**src/rtl/stall_ctrl.sv**
```systemverilog
// -----------------------------------------------------------------------------
// stall_ctrl -- pipeline hazard / data-cache miss stall controller
//
// Combines two stall sources for a 5-stage pipeline:
//   * load-use hazard detection (ID vs EX) -> one-cycle bubble
//   * data-cache miss handling FSM (IDLE -> [WB] -> REFILL -> DONE -> IDLE)
//     which freezes the whole pipeline until the line is refilled.
//
// Ports
//   clk_i, rst_i              clock, asynchronous active-low reset
//   IDEX_MemRead_i            EX-stage instruction is a load
//   IDEX_RDaddr_i             EX-stage destination register
//   IFID_RS1addr_i/RS2addr_i  ID-stage source registers
//   Branch_i                  taken branch resolved in ID
//   EXMEM_MemRead_i/MemWrite_i MEM-stage data access
//   hit_i, dirty_i            cache hit / victim dirty for the MEM access
//   mem_ack_i                 off-chip transfer complete (1-cycle pulse)
//   PCWrite_o, IFIDWrite_o    PC / IF-ID update enables
//   NoOp_o                    insert bubble into ID/EX
//   Flush_o                   clear IF/ID
//   MemStall_o                freeze all pipeline registers
//   mem_req_o, mem_we_o       memory request, write (1) / read (0)
//   refill_we_o               write refill data into the cache array
//   stall_cnt_o, miss_cnt_o   saturating performance counters
// -----------------------------------------------------------------------------
module stall_ctrl (
  input  logic        clk_i,
  input  logic        rst_i,
  input  logic        IDEX_MemRead_i,
  input  logic [4:0]  IDEX_RDaddr_i,
  input  logic [4:0]  IFID_RS1addr_i,
  input  logic [4:0]  IFID_RS2addr_i,
  input  logic        Branch_i,
  input  logic        EXMEM_MemRead_i,
  input  logic        EXMEM_MemWrite_i,
  input  logic        hit_i,
  input  logic        dirty_i,
  input  logic        mem_ack_i,
  output logic        PCWrite_o,
  output logic        IFIDWrite_o,
  output logic        NoOp_o,
  output logic        Flush_o,
  output logic        MemStall_o,
  output logic        mem_req_o,
  output logic        mem_we_o,
  output logic        refill_we_o,
  output logic [15:0] stall_cnt_o,
  output logic [15:0] miss_cnt_o
);

  typedef enum logic [1:0] {
    IDLE   = 2'd0,
    WB     = 2'd1,
    REFILL = 2'd2,
    DONE   = 2'd3
  } state_t;

  state_t state_q, state_d;
  logic   miss;
  logic   hazard;

  // A miss is only meaningful while idle; in the other states the access
  // is already being serviced and is re-evaluated once back in IDLE.
  assign miss = (state_q == IDLE) & (EXMEM_MemRead_i | EXMEM_MemWrite_i) & ~hit_i;

  assign hazard = IDEX_MemRead_i & (IDEX_RDaddr_i != 5'd0) &
                  ((IDEX_RDaddr_i == IFID_RS1addr_i) |
                   (IDEX_RDaddr_i == IFID_RS2addr_i));

  // NOTE: non-blocking assignments for all clocked state so every register
  // samples the pre-edge values, independent of block evaluation order.
  always_ff @(posedge clk_i or negedge rst_i) begin
    if (!rst_i) state_q <= IDLE;
    else        state_q <= state_d;
  end

  // NOTE: every output of this block gets a default first, so no path can
  // leave a signal unassigned and infer a latch.
  always_comb begin
    state_d = state_q;
    unique case (state_q)
      IDLE:    if (miss) state_d = dirty_i ? WB : REFILL;
      WB:      if (mem_ack_i) state_d = REFILL;
      REFILL:  if (mem_ack_i) state_d = DONE;
      DONE:    state_d = IDLE;
      default: state_d = IDLE;
    endcase
  end

  // Memory-side outputs decode the state register only, so an asynchronous
  // reset drops them immediately, without waiting for a clock edge.
  always_comb begin
    mem_req_o   = (state_q == WB) | (state_q == REFILL);
    mem_we_o    = (state_q == WB);
    refill_we_o = (state_q == DONE);
  end

  // Pipeline control: a memory stall overrides the load-use hazard; the
  // hazard is simply seen again once the freeze lifts.
  always_comb begin
    MemStall_o  = (state_q != IDLE) | miss;
    PCWrite_o   = 1'b1;
    IFIDWrite_o = 1'b1;
    NoOp_o      = 1'b0;
    if (MemStall_o) begin
      PCWrite_o   = 1'b0;
      IFIDWrite_o = 1'b0;
    end else if (hazard) begin
      PCWrite_o   = 1'b0;
      IFIDWrite_o = 1'b0;
      NoOp_o      = 1'b1;
    end
    Flush_o = Branch_i & ~hazard & ~MemStall_o;
  end

  // Saturating performance counters.
  always_ff @(posedge clk_i or negedge rst_i) begin
    if (!rst_i) begin
      stall_cnt_o <= '0;
      miss_cnt_o  <= '0;
    end else begin
      if (MemStall_o && (stall_cnt_o != 16'hFFFF))
        stall_cnt_o <= stall_cnt_o + 16'd1;
      // miss is gated by IDLE, so it marks exactly the IDLE->WB/REFILL edge.
      if (miss && (miss_cnt_o != 16'hFFFF))
        miss_cnt_o <= miss_cnt_o + 16'd1;
    end
  end

endmodule

```
**config.mk**
```make
export PLATFORM = asap7
export DESIGN_NAME = stall_ctrl
export DESIGN_NICKNAME = d
export VERILOG_FILES = /design/src/rtl/stall_ctrl.sv
export SDC_FILE = /design/constraint.sdc
export NUM_CORES = 1
export LEC_CHECK = 0
export BUFFER_PORTS_ARGS = -buffer_cell BUFx2_ASAP7_75t_R
export CORE_MARGIN = 0.75
export CORE_UTILIZATION = 42
export CORNER = BC
export CTS_CLUSTER_DIAMETER = 50
export DETAILED_ROUTE_END_ITERATION = 10
export GPL_ROUTABILITY_DRIVEN = 0
export HOLD_SLACK_MARGIN = 2.0
export PLACE_DENSITY = 0.78
export SLEW_MARGIN = 20
export SYNTH_ARGS = -nofsm -noshare
export SYNTH_HDL_FRONTEND = slang
export SYNTH_SLANG_ARGS = --single-unit
```
**constraint.sdc**
```tcl
# times in ps, capacitances in fF
create_clock -name clk_i -period 200 [get_ports clk_i]
set_input_delay 0 -clock clk_i [delete_from_list [all_inputs] [get_ports clk_i]]
set_output_delay 0 -clock clk_i [all_outputs]
set_load 1 [all_outputs]
```
Word level (Yosys, flattened, before mapping)
Index checks and enable logic that the tools add are counted.
{ "word_totals": {"regBits": 34, "word_cells": 43} }
{ "classes": {"n_addsub": 2, "eq_ne": 10, "n_mux": 9, "n_bitwise": 13, "reduce_logical": 6} }
{ "ops": {"columns": ["op", "count"], "rows": [
  ["16-bit by 1-bit adder with 16-bit output (second input constant)", 2],
  ["16-bit != test (second input constant)", 2],
  ["5-bit equality test", 2],
  ["2-bit two-way mux", 4],
  ["2-bit one-hot mux with 4 select lines", 1],
  ["1-bit AND", 6],
  ["2-bit != test (second input constant)", 3],
  ["5-bit nonzero test", 1],
  ["2-bit equality test (second input constant)", 2],
  ["1-bit two-way mux", 4],
  ["1-bit OR", 4],
  ["1-bit inverter", 3],
  ["3-bit AND reduction", 1],
  ["2-bit by 1-bit equality test with 1-bit output (second input constant)", 1],
  ["1-bit logical AND", 2],
  ["2-bit logical NOT", 1],
  ["2-bit nonzero test", 1]
]} }

Depth between registers and ports, before layout
Gate-level depths: netlist (run 1).
{ "depth": {"ltp_word": 6, "ltp_mapped": 7, "ltp_nobuf": 5} }

Worst setup path after synthesis (run 1)
Ideal clock, no wire load.
{ "synth_path": {"kind": "reg2reg", "startpoint": "register miss_cnt_o[1]", "endpoint": "register miss_cnt_o[12]", "setup_ps": 15.2, "arrival_time_ps": 189.9, "setup_slack_ps": -5.2, "path_stages_with_launch": 6, "path_buffers": 0, "path_cell_list": "DFFASRHQNx1 > OR4x2 > OR2x2 > OR5x1 > OR3x1 > XNOR2x1"} }
{ "synth_via": {"elab_chain_len": 2, "elab_cells_between_ends": 3} }
{ "synth_rtl": {"columns": ["element", "line", "rtl"], "rows": [
  ["from (decl)", "48", "output logic [15:0] miss_cnt_o"],
  ["from (signal assigned)", "126", "miss_cnt_o <= miss_cnt_o + 16'd1;"],
  ["branches (longest 2 deep; another with 16-bit by 1-bit adder with 16-bit output)", null, null]
]} }
Parallel ways; which one is timed is not known.
A chain may end at the register's enable or synchronous reset.

Worst setup path in the final report (run 1)
{ "layout_path": {"startpoint": "register stall_cnt_o[5]", "endpoint": "register stall_cnt_o[12]"} }
{ "layout_via": {"elab_chain_len": 2, "elab_cells_between_ends": 3} }
{ "layout_rtl": {"columns": ["element", "line", "rtl"], "rows": [
  ["from (decl)", "47", "output logic [15:0] stall_cnt_o,"],
  ["from (signal assigned)", "123", "stall_cnt_o <= stall_cnt_o + 16'd1;"],
  ["branches (longest 2 deep; another with 16-bit by 1-bit adder with 16-bit output)", null, null]
]} }
Parallel ways; which one is timed is not known.

==> impl_metrics.env, run 1 <==
export IMPL_cts_tree="done"
export IMPL_final_cell_mix="BUFx2, INVx1, DFFASRHQNx1, TIEHIx1, BUFx3"
export IMPL_synth_top_area_share_pct=45.4
export IMPL_dr_pass1_iters=3
export IMPL_post_route_period_util_pct=97.4
export IMPL_synthDistinctLibCells=26
export IMPL_routedWlPerCell_um=1.41
export IMPL_setup_ws_ps=5.20
export IMPL_grt_pass1_vias=2144
export IMPL_synth_main_ff_cell="DFFASRHQNx1"
export IMPL_cap_violations=0
export IMPL_ctsHoldBuffers=7
export IMPL_syn_area_um2=28.4
export IMPL_place_area_um2=37.8
export IMPL_portBuffers=63
export IMPL_max_slew_margin_pct=61.2
export IMPL_worstSetupEndpointType="register"
export IMPL_ir_drop_mv=7.89
export IMPL_finalPower_mw=1.25
export IMPL_cts_path_max_buffers=2
export IMPL_die_w_um=9.72
export IMPL_yosys_top_cells_area="DFFASRHQNx1, XNOR2x2, XOR2x2"
export IMPL_viasPerCell=5.50
export IMPL_dp_hpwl_um=436
export IMPL_start_util_pct=42.7
export IMPL_fillers=361
export IMPL_worst_setup_path_type="register to register"
export IMPL_fp_dieArea_um2=94.5
export IMPL_finalHoldViolCount=0
export IMPL_syn2layout_area_growth_pct=38.1
export IMPL_ios=64
export IMPL_cp_start_kind="register"
export IMPL_wirelength_um=537
export IMPL_ys_ff_latch=34
export IMPL_final_common_cell="BUFx2"
export IMPL_min_period_ps=195
export IMPL_syn_inst=191
export IMPL_required_ps=225
export IMPL_rsz0062_at_grt="no"
export IMPL_r2r_slack_ps=5
export IMPL_drive_gt1_share_pct=48.9
export IMPL_final_area_um2=39.2
export IMPL_synth_top_area_cell="DFFASRHQNx1"
export IMPL_overflow=0
export IMPL_die_h_um=9.72
export IMPL_cts_buffers=5
export IMPL_dr_total_vias=2094
export IMPL_nets=344
export IMPL_status="finished, final reports clean"
export IMPL_first_iter_violations=15
export IMPL_ant_nets=0
export IMPL_clk_pin_slew_ps=23
export IMPL_synthArstFlopShare_pct=100
export IMPL_grt_first_pass_wirelength_um=908
export IMPL_cts_resized=0
export IMPL_grt_usage_pct=7.23
export IMPL_finClkSkew_ps=4.26
export IMPL_power_density_nw_per_um2=31900
export IMPL_yosys_warnings=1
export IMPL_grt_max_degree=35
export IMPL_antenna_cells=0
export IMPL_syn_area_per_cell_um2=0.149
export IMPL_yosysSeqAreaShare_pct=45.4
export IMPL_p_leak_nw=21.9
export IMPL_insertion_delay_ps=38
export IMPL_htreeDepth=2
export IMPL_dp_slack_ps=9.47
export IMPL_max_clock_freq_mhz=5130
export IMPL_setup_viol=0
export IMPL_path_max_fanout=4
export IMPL_clock_sinks=34
export IMPL_core_area_um2=66.5
export IMPL_cts_setup_buffers=0
export IMPL_arrival_ps=219
export IMPL_num_rows=30
export IMPL_drcViolationCount=0
export IMPL_hold_class="input pin to register"
export IMPL_final_max_slew_violation_count=0
export IMPL_root_buffer="BUFx2"
export IMPL_worstMarginPinSlew_ps=124
path summary, 6_finish.rpt:
check,start,endpoint,cells after the start
max,stall_cnt_o[5],stall_cnt_o[12],5
min,dirty_i,state_q[1],5
min reg2reg,stall_cnt_o[15],stall_cnt_o[15],1
min in group asynchronous,rst_i,miss_cnt_o[11],4
max reg2reg,stall_cnt_o[5],stall_cnt_o[12],5
max in group asynchronous,rst_i,miss_cnt_o[14],4
logic make-up (layout without fill, tap and decap cells):
logic type,after synthesis,after routing,synth area share [%]
buffers and inverters,40,137,7.04
AO/OA/AOI/OAI,16,16,6.17
other,1,34,0.154
XOR/XNOR,32,32,18.1
flip-flops,34,34,45.4
AND/OR/NAND/NOR,68,68,23.1
stage by stage:
step / std cells / utilization [%] / hold slack, ps / setup TNS, ps
after CTS: 381 / 58.9 / 4.42 / 0
after global placement: 366 / 56.8 / 18.5 / 0
final: 381 / 58.9 / 5.43 / 0
after floorplan: 224 / - / -16.9 / -22.1
after global routing: 381 / 58.9 / 4.64 / 0
after detailed placement: 366 / 56.8 / 18.7 / 0
flip-flops by register name (all words and copies together) (netlist names):
signal       count
stall_cnt_o     16
miss_cnt_o      16
state_q          2
worst max-delay path: stages, from the launching register on:
cell,delay [ps]
DFFASRHQNx1,45
OR4x1,31
OR4x1,34
OR2x2,23
OR4x1,27
XNOR2x2,21
layout make-up:
cell class | instances | area (um2) | share of cell area [%]
repair buffers | 94 | 7.20 | 18.4
flip-flops and latches | 34 | 12.9 | 32.9
well taps | 60 | 1.75 | 4.46
multi-input cells | 116 | 13.4 | 34.3
inverters | 35 | 1.53 | 3.91
tie cells | 34 | 1.49 | 3.79
clock buffers | 8 | 0.889 | 2.27
per-layer routing:
metal | vias to the layer above | track usage [%] | wire, um
M5 | 0 | 2.12 | 14
M7 | - | 0 | 0
M6 | 0 | 0 | 0
M1 | 836 | - | -
M3 | 120 | 15.3 | 274
M4 | 28 | 3.25 | 49
M2 | 1110 | 14.4 | 198
power breakdown:
part,switching [mW],internal (mW)
Combinational,0.271,0.382
Clock,0.0842,0.101
Sequential,0.0566,0.356
Total,0.412,0.839
synthesized netlist by cell type, drive strengths merged (2+ instances only):
| cell | number |
|---|---|
| XNOR2 | 21 |
| OR2 | 6 |
| NOR2 | 8 |
| AND2 | 10 |
| OAI21 | 7 |
| XOR2 | 11 |
| OR5 | 6 |
| BUF | 5 |
| NOR3 | 2 |
| DFFASRHQN | 34 |
| OA21 | 3 |
| AO21 | 3 |
| INV | 35 |
| OR4 | 13 |
| OR3 | 18 |
| NAND2 | 4 |
Power figures use the tool's default switching activity.
==> inputs of run 2 (changes only) <==
--- a/config.mk
+++ b/config.mk
@@ -13,6 +13,7 @@
 export DETAILED_ROUTE_END_ITERATION = 10
 export GPL_ROUTABILITY_DRIVEN = 0
 export HOLD_SLACK_MARGIN = 2.0
+export MAX_ROUTING_LAYER = M5
 export PLACE_DENSITY = 0.78
 export SLEW_MARGIN = 20
 export SYNTH_ARGS = -nofsm -noshare
==> run 2 against run 1 <==
Net effect: global-route usage grew 2.3 points; flip-flop and latch count stayed put; hold slack worse by 4.0 ps; largest cell class unchanged.
==> impl_metrics.env, run 2 (same netlist as run 1, synthesis figures left out) <==
export IMPL_cp_start_kind="register"
export IMPL_final_max_slew_violation_count=0
export IMPL_first_iter_violations=24
export IMPL_overflow=0
export IMPL_syn2layout_area_growth_pct=38.1
export IMPL_worstPathBufferInverterCount=1
export IMPL_nets=347
export IMPL_worst_setup_path_type="register to register"
export IMPL_htreeDepth=2
export IMPL_ir_drop_mv=7.36
export IMPL_seq_power_share_pct=33.7
export IMPL_finalHoldViolCount=0
export IMPL_slowest_delay_ps=49
export IMPL_comb_power_share_pct=54.4
export IMPL_antenna_cells=0
export IMPL_fillers=362
export IMPL_path_common_cell="OR3x1"
export IMPL_worstSetupEndpointType="register"
export IMPL_dr_pass1_iters=3
export IMPL_final_cell_mix="BUFx2, INVx1, DFFASRHQNx1, TIEHIx1, BUFx3"
export IMPL_worstMarginPinSlew_ps=112
export IMPL_max_clock_freq_mhz=5170
export IMPL_wl_m3_um=266
export IMPL_setup_viol=0
export IMPL_fp_dieArea_um2=94.5
export IMPL_num_rows=30
export IMPL_p_leak_nw=21.9
export IMPL_grt_max_degree=35
export IMPL_place_area_um2=37.8
export IMPL_drcViolationCount=0
export IMPL_p_switching_uw=415
export IMPL_grt_first_pass_wirelength_um=918
export IMPL_top_regs="miss_cnt_o x16, stall_cnt_o x16, state_q x2"
export IMPL_ant_nets=0
export IMPL_status="finished, final reports clean"
export IMPL_critPathTopFamily="simple AND/OR/NAND/NOR gates"
export IMPL_arrival_ps=220
export IMPL_required_ps=227
export IMPL_rsz0062_at_grt="no"
export IMPL_min_period_ps=194
export IMPL_grt_pass1_vias=2178
export IMPL_dp_hpwl_um=434
export IMPL_wl_m2_um=202
export IMPL_regArea_um2=12.9
export IMPL_root_buffer="BUFx2"
export IMPL_final_common_cell="BUFx2"
export IMPL_crit_chain="OR4x1 > OR3x1 > NOR3x1 > BUFx3 > OR3x1 > XNOR2x2"
export IMPL_grt_usage_pct=9.50
export IMPL_multi_input_comb_area_um2=13.5
export IMPL_worstRegToRegCells=6
export IMPL_cap_violations=0
export IMPL_place_inst=366
export IMPL_insertion_delay_ps=38
export IMPL_cts_path_max_buffers=2
export IMPL_clk_pin_slew_ps=23
export IMPL_max_slew_margin_pct=64.9
export IMPL_cts_buffers=5
export IMPL_swShare_pct=33.9
export IMPL_route_m4_wl_um=44
export IMPL_power_density_nw_per_um2=31200
export IMPL_routedWlPerCell_um=1.39
export IMPL_finClkSkew_ps=3.93
export IMPL_internal_power_uw=807
export IMPL_cp_depth=6
export IMPL_core_area_um2=66.5
export IMPL_drive_gt1_share_pct=49.5
export IMPL_die_h_um=9.72
export IMPL_portBuffers=63
export IMPL_setup_tns_ps=0
export IMPL_dr_total_vias=2073
export IMPL_clock_sinks=34
export IMPL_layout_cells_non_filler=383
export IMPL_hold_class="input pin to asynchronous set/reset pin"
export IMPL_whs_ps=1.40
export IMPL_die_w_um=9.72
export IMPL_path_max_fanout=7
export IMPL_wirelength_um=532
export IMPL_post_route_period_util_pct=96.8
export IMPL_cts_tree="done"
export IMPL_viasPerCell=5.41
export IMPL_critical_path_slowest_cell="DFFASRHQNx1"
export IMPL_start_util_pct=42.7
export IMPL_clockPowerShare_pct=11.8
export IMPL_final_area_um2=39.2
export IMPL_ios=64
run 2: stage by stage:
step | total power [mW] | utilization (%) | setup WS [ps]
after floorplan | 0.835 | - | -3.85
after global placement | 1.06 | 56.8 | 10.8
after detailed placement | 1.07 | 56.8 | 8.12
after CTS | 1.22 | 58.4 | 3.52
after global routing | 1.27 | 58.9 | 0.408
final | 1.22 | 58.9 | 6.43
run 2: layout make-up:
cell class              count  share of cell area (%)
tie cells                  34                    3.80
clock buffers               6                    1.38
flip-flops and latches     34                    32.9
repair buffers             97                    19.0
multi-input cells         116                    34.4
well taps                  60                    4.47
clock inverters             1                   0.186
inverters                  35                    3.91
run 2: worst paths after layout:
kind                                      start         endpoint  slack (ps)
worst max-delay path             stall_cnt_o[2]   stall_cnt_o[1]           6
worst min-delay path                      rst_i   miss_cnt_o[12]           1
worst max register to register   stall_cnt_o[2]   stall_cnt_o[1]           6
worst min register to register  stall_cnt_o[15]  stall_cnt_o[15]          40
max in group asynchronous                 rst_i   stall_cnt_o[2]         173
min in group clk_i                      dirty_i       state_q[1]           4
run 2: power by group through the flow:
| stage | clock network [mW] | registers, mW | logic, mW |
|---|---|---|---|
| final | 0.144 | 0.412 | 0.665 |
| after global routing | 0.156 | 0.418 | 0.698 |
| after CTS | 0.148 | 0.413 | 0.658 |
| after detailed placement | 0 | 0.421 | 0.648 |
| after global placement | 0 | 0.419 | 0.642 |
| after floorplan | 0 | 0.444 | 0.392 |
run 2: timing repair:
item | in CTS | in global routing
setup buffers | 0 | 2
gates resized for setup | 0 | 1
hold endpoints to repair | 36 | 2
endpoints found under the setup margin | 0 | 4
hold buffers | 6 | 2
run 2: routing by layer:
| metal | vias up | track usage, % | part of all wire, % |
|---|---|---|---|
| M7 | - | - | 0 |
| M6 | 0 | - | 0 |
| M5 | 0 | 2.25 | 3.4 |
| M4 | 29 | 2.70 | 8.3 |
| M3 | 114 | 15.3 | 50 |
| M2 | 1088 | 15.2 | 38 |
| M1 | 842 | - | - |
run 2: worst register-to-register path: stages, from the launching register on:
cell	delay, ps
DFFASRHQNx1	49
OR4x1	34
OR3x1	30
NOR3x1	13
BUFx3	19
OR3x1	17
XNOR2x2	22
==> inputs of run 3 (changes only) <==
--- a/config.mk
+++ b/config.mk
@@ -7,14 +7,14 @@
 export LEC_CHECK = 0
 export BUFFER_PORTS_ARGS = -buffer_cell BUFx2_ASAP7_75t_R
 export CORE_MARGIN = 0.75
-export CORE_UTILIZATION = 42
+export CORE_UTILIZATION = 28
 export CORNER = BC
 export CTS_CLUSTER_DIAMETER = 50
 export DETAILED_ROUTE_END_ITERATION = 10
 export GPL_ROUTABILITY_DRIVEN = 0
 export HOLD_SLACK_MARGIN = 2.0
 export MAX_ROUTING_LAYER = M5
-export PLACE_DENSITY = 0.78
+export PLACE_DENSITY = 0.59
 export SLEW_MARGIN = 20
 export SYNTH_ARGS = -nofsm -noshare
 export SYNTH_HDL_FRONTEND = slang
==> run 3 against run 2 <==
Net effect: highest routed layer unchanged; utilization is 20 points lower; hold slack better by 2.4 ps; largest power group unchanged; combinational power hardly changed; final cell count is 2.6% higher; maximum frequency is 0.29% lower; global-route usage is 2.5 points lower; power is 0.57% lower.
==> impl_metrics.env, run 3 (same netlist as run 1, synthesis figures left out) <==
export IMPL_worst_setup_path_type="register to register"
export IMPL_min_period_ps=194
export IMPL_hold_class="input pin to asynchronous set/reset pin"
export IMPL_slowest_delay_ps=45
export IMPL_die_h_um=11.6
export IMPL_dr_total_vias=2084
export IMPL_insertion_delay_ps=37
export IMPL_final_common_cell="BUFx2"
export IMPL_final_cell_mix="BUFx2, INVx1, DFFASRHQNx1, TIEHIx1, BUFx3"
export IMPL_root_buffer="BUFx2"
export IMPL_rsz0062_at_grt="no"
export IMPL_cts_path_max_buffers=2
export IMPL_whs_ps=3.76
export IMPL_dp_hpwl_um=457
export IMPL_path_common_cell="OR4x1"
export IMPL_drive_gt1_share_pct=48.9
export IMPL_cp_start_kind="register"
export IMPL_worstSetupEndpointType="register"
export IMPL_syn2layout_area_growth_pct=38.4
export IMPL_worstMarginPinSlew_ps=117
export IMPL_clk_pin_slew_ps=22
export IMPL_finClkSkew_ps=2.98
export IMPL_dr_pass1_iters=2
export IMPL_cts_buffers=5
export IMPL_max_clock_freq_mhz=5150
export IMPL_setup_viol=0
export IMPL_overflow=0
export IMPL_fillers=531
export IMPL_required_ps=225
export IMPL_portBuffers=63
export IMPL_num_rows=37
export IMPL_core_area_um2=100
export IMPL_routedWlPerCell_um=1.44
export IMPL_antenna_cells=0
export IMPL_crit_chain="OR4x1 > OR4x1 > OR2x2 > OR4x1 > XNOR2x2"
export IMPL_top_regs="miss_cnt_o x16, stall_cnt_o x16, state_q x2"
export IMPL_p_leak_nw=21.6
export IMPL_cts_tree="done"
export IMPL_setup_ws_ps=5.87
export IMPL_status="finished, final reports clean"
export IMPL_finalHoldViolCount=0
export IMPL_ir_drop_mv=8.50
export IMPL_dp_slack_ps=5.67
export IMPL_viasPerCell=5.30
export IMPL_post_route_period_util_pct=97.1
export IMPL_die_w_um=11.6
export IMPL_grt_pass1_vias=2111
export IMPL_fp_dieArea_um2=134
export IMPL_arrival_ps=219
export IMPL_grt_first_pass_wirelength_um=938
export IMPL_grt_usage_pct=6.96
export IMPL_power_density_nw_per_um2=30900
export IMPL_nets=344
export IMPL_final_max_slew_violation_count=0
export IMPL_ant_nets=0
export IMPL_critical_path_slowest_cell="DFFASRHQNx1"
export IMPL_ios=64
export IMPL_path_max_fanout=4
export IMPL_first_iter_violations=6
export IMPL_max_slew_margin_pct=63.3
export IMPL_cap_violations=0
export IMPL_htreeDepth=2
export IMPL_clock_sinks=34
export IMPL_grt_max_degree=35
export IMPL_wirelength_um=566
export IMPL_drcViolationCount=0
export IMPL_start_util_pct=28.3
==> run 3: changes by cell type in the layout (fill, tap and decap cells not counted) <==
cell | before | now
OR3x1 | 16 | 17
AO21x1 | 3 | 2
OR3x2 | 1 | 0
BUFx2 | 76 | 74
AO21x2 | 0 | 1
INVx3 | 1 | 0
BUFx3 | 26 | 25
==> run 3: worst paths after layout <==
check	start	endpoint	slack (ps)	depth (start not counted)
worst max-delay path	stall_cnt_o[6]	stall_cnt_o[12]	6	5
worst min-delay path	rst_i	miss_cnt_o[11]	4	3
worst max register to register	stall_cnt_o[6]	stall_cnt_o[12]	6	5
worst min register to register	stall_cnt_o[15]	stall_cnt_o[15]	41	1
max in group asynchronous	rst_i	stall_cnt_o[0]	172	3
min in group clk_i	dirty_i	state_q[1]	5	5
==> run 3: worst max-delay path, delay by kind of cell (launching register included) <==
kind                      cells  cell delay, ps
DFF                           1              45
xor gates and xnor gates      1              21
and+or+nand+nor               4             115
==> run 3: area by class of cell <==
type / count / area [um2] / area share [%]
clock buffers: 6 / 0.539 / 1.37
inverters: 35 / 1.53 / 3.90
multi-input cells: 116 / 13.5 / 34.3
flip-flops and latches: 34 / 12.9 / 32.8
well taps: 74 / 2.16 / 5.49
tie cells: 34 / 1.49 / 3.79
repair buffers: 94 / 7.22 / 18.4
==> run 3: per-stage QoR <==
step / util (%) / cells / cell area, um2 / TNS, ps / power (mW)
6_report: 39.1 / 393 / 39.3 / 0 / 1.21
5_1_grt: 39.1 / 393 / 39.3 / 0 / 1.26
4_1_cts: 38.9 / 390 / 39.0 / 0 / 1.21
3_5_place_dp: 37.9 / 378 / 38.0 / 0 / 1.07
3_3_place_gp: 37.9 / 378 / 38.0 / 0 / 1.07
2_1_floorplan: - / 224 / 29.8 / -22.1 / 0.835
==> run 3: layer usage <==
layer	up-vias	routed length (um)	global-route usage, %
M7	-	0	-
M6	0	0	-
M5	0	16	1.39
M4	27	48	2.02
M3	114	269	10.8
M2	1109	232	11.9
M1	834	-	-
==> run 3: where the power goes <==
group          switching (mW)  leakage [nW]  internal, mW
clock network          0.0817         0.370        0.0563
registers              0.0561          4.08         0.356
logic                   0.274          17.1         0.390
==> run 3: what timing repair did <==
item                       in CTS  in global routing
hold buffers                    6                  0
hold endpoints to repair       36                  0
gates resized for setup         0                  1
setup endpoints to repair       0                  9
setup buffers                   0                  3
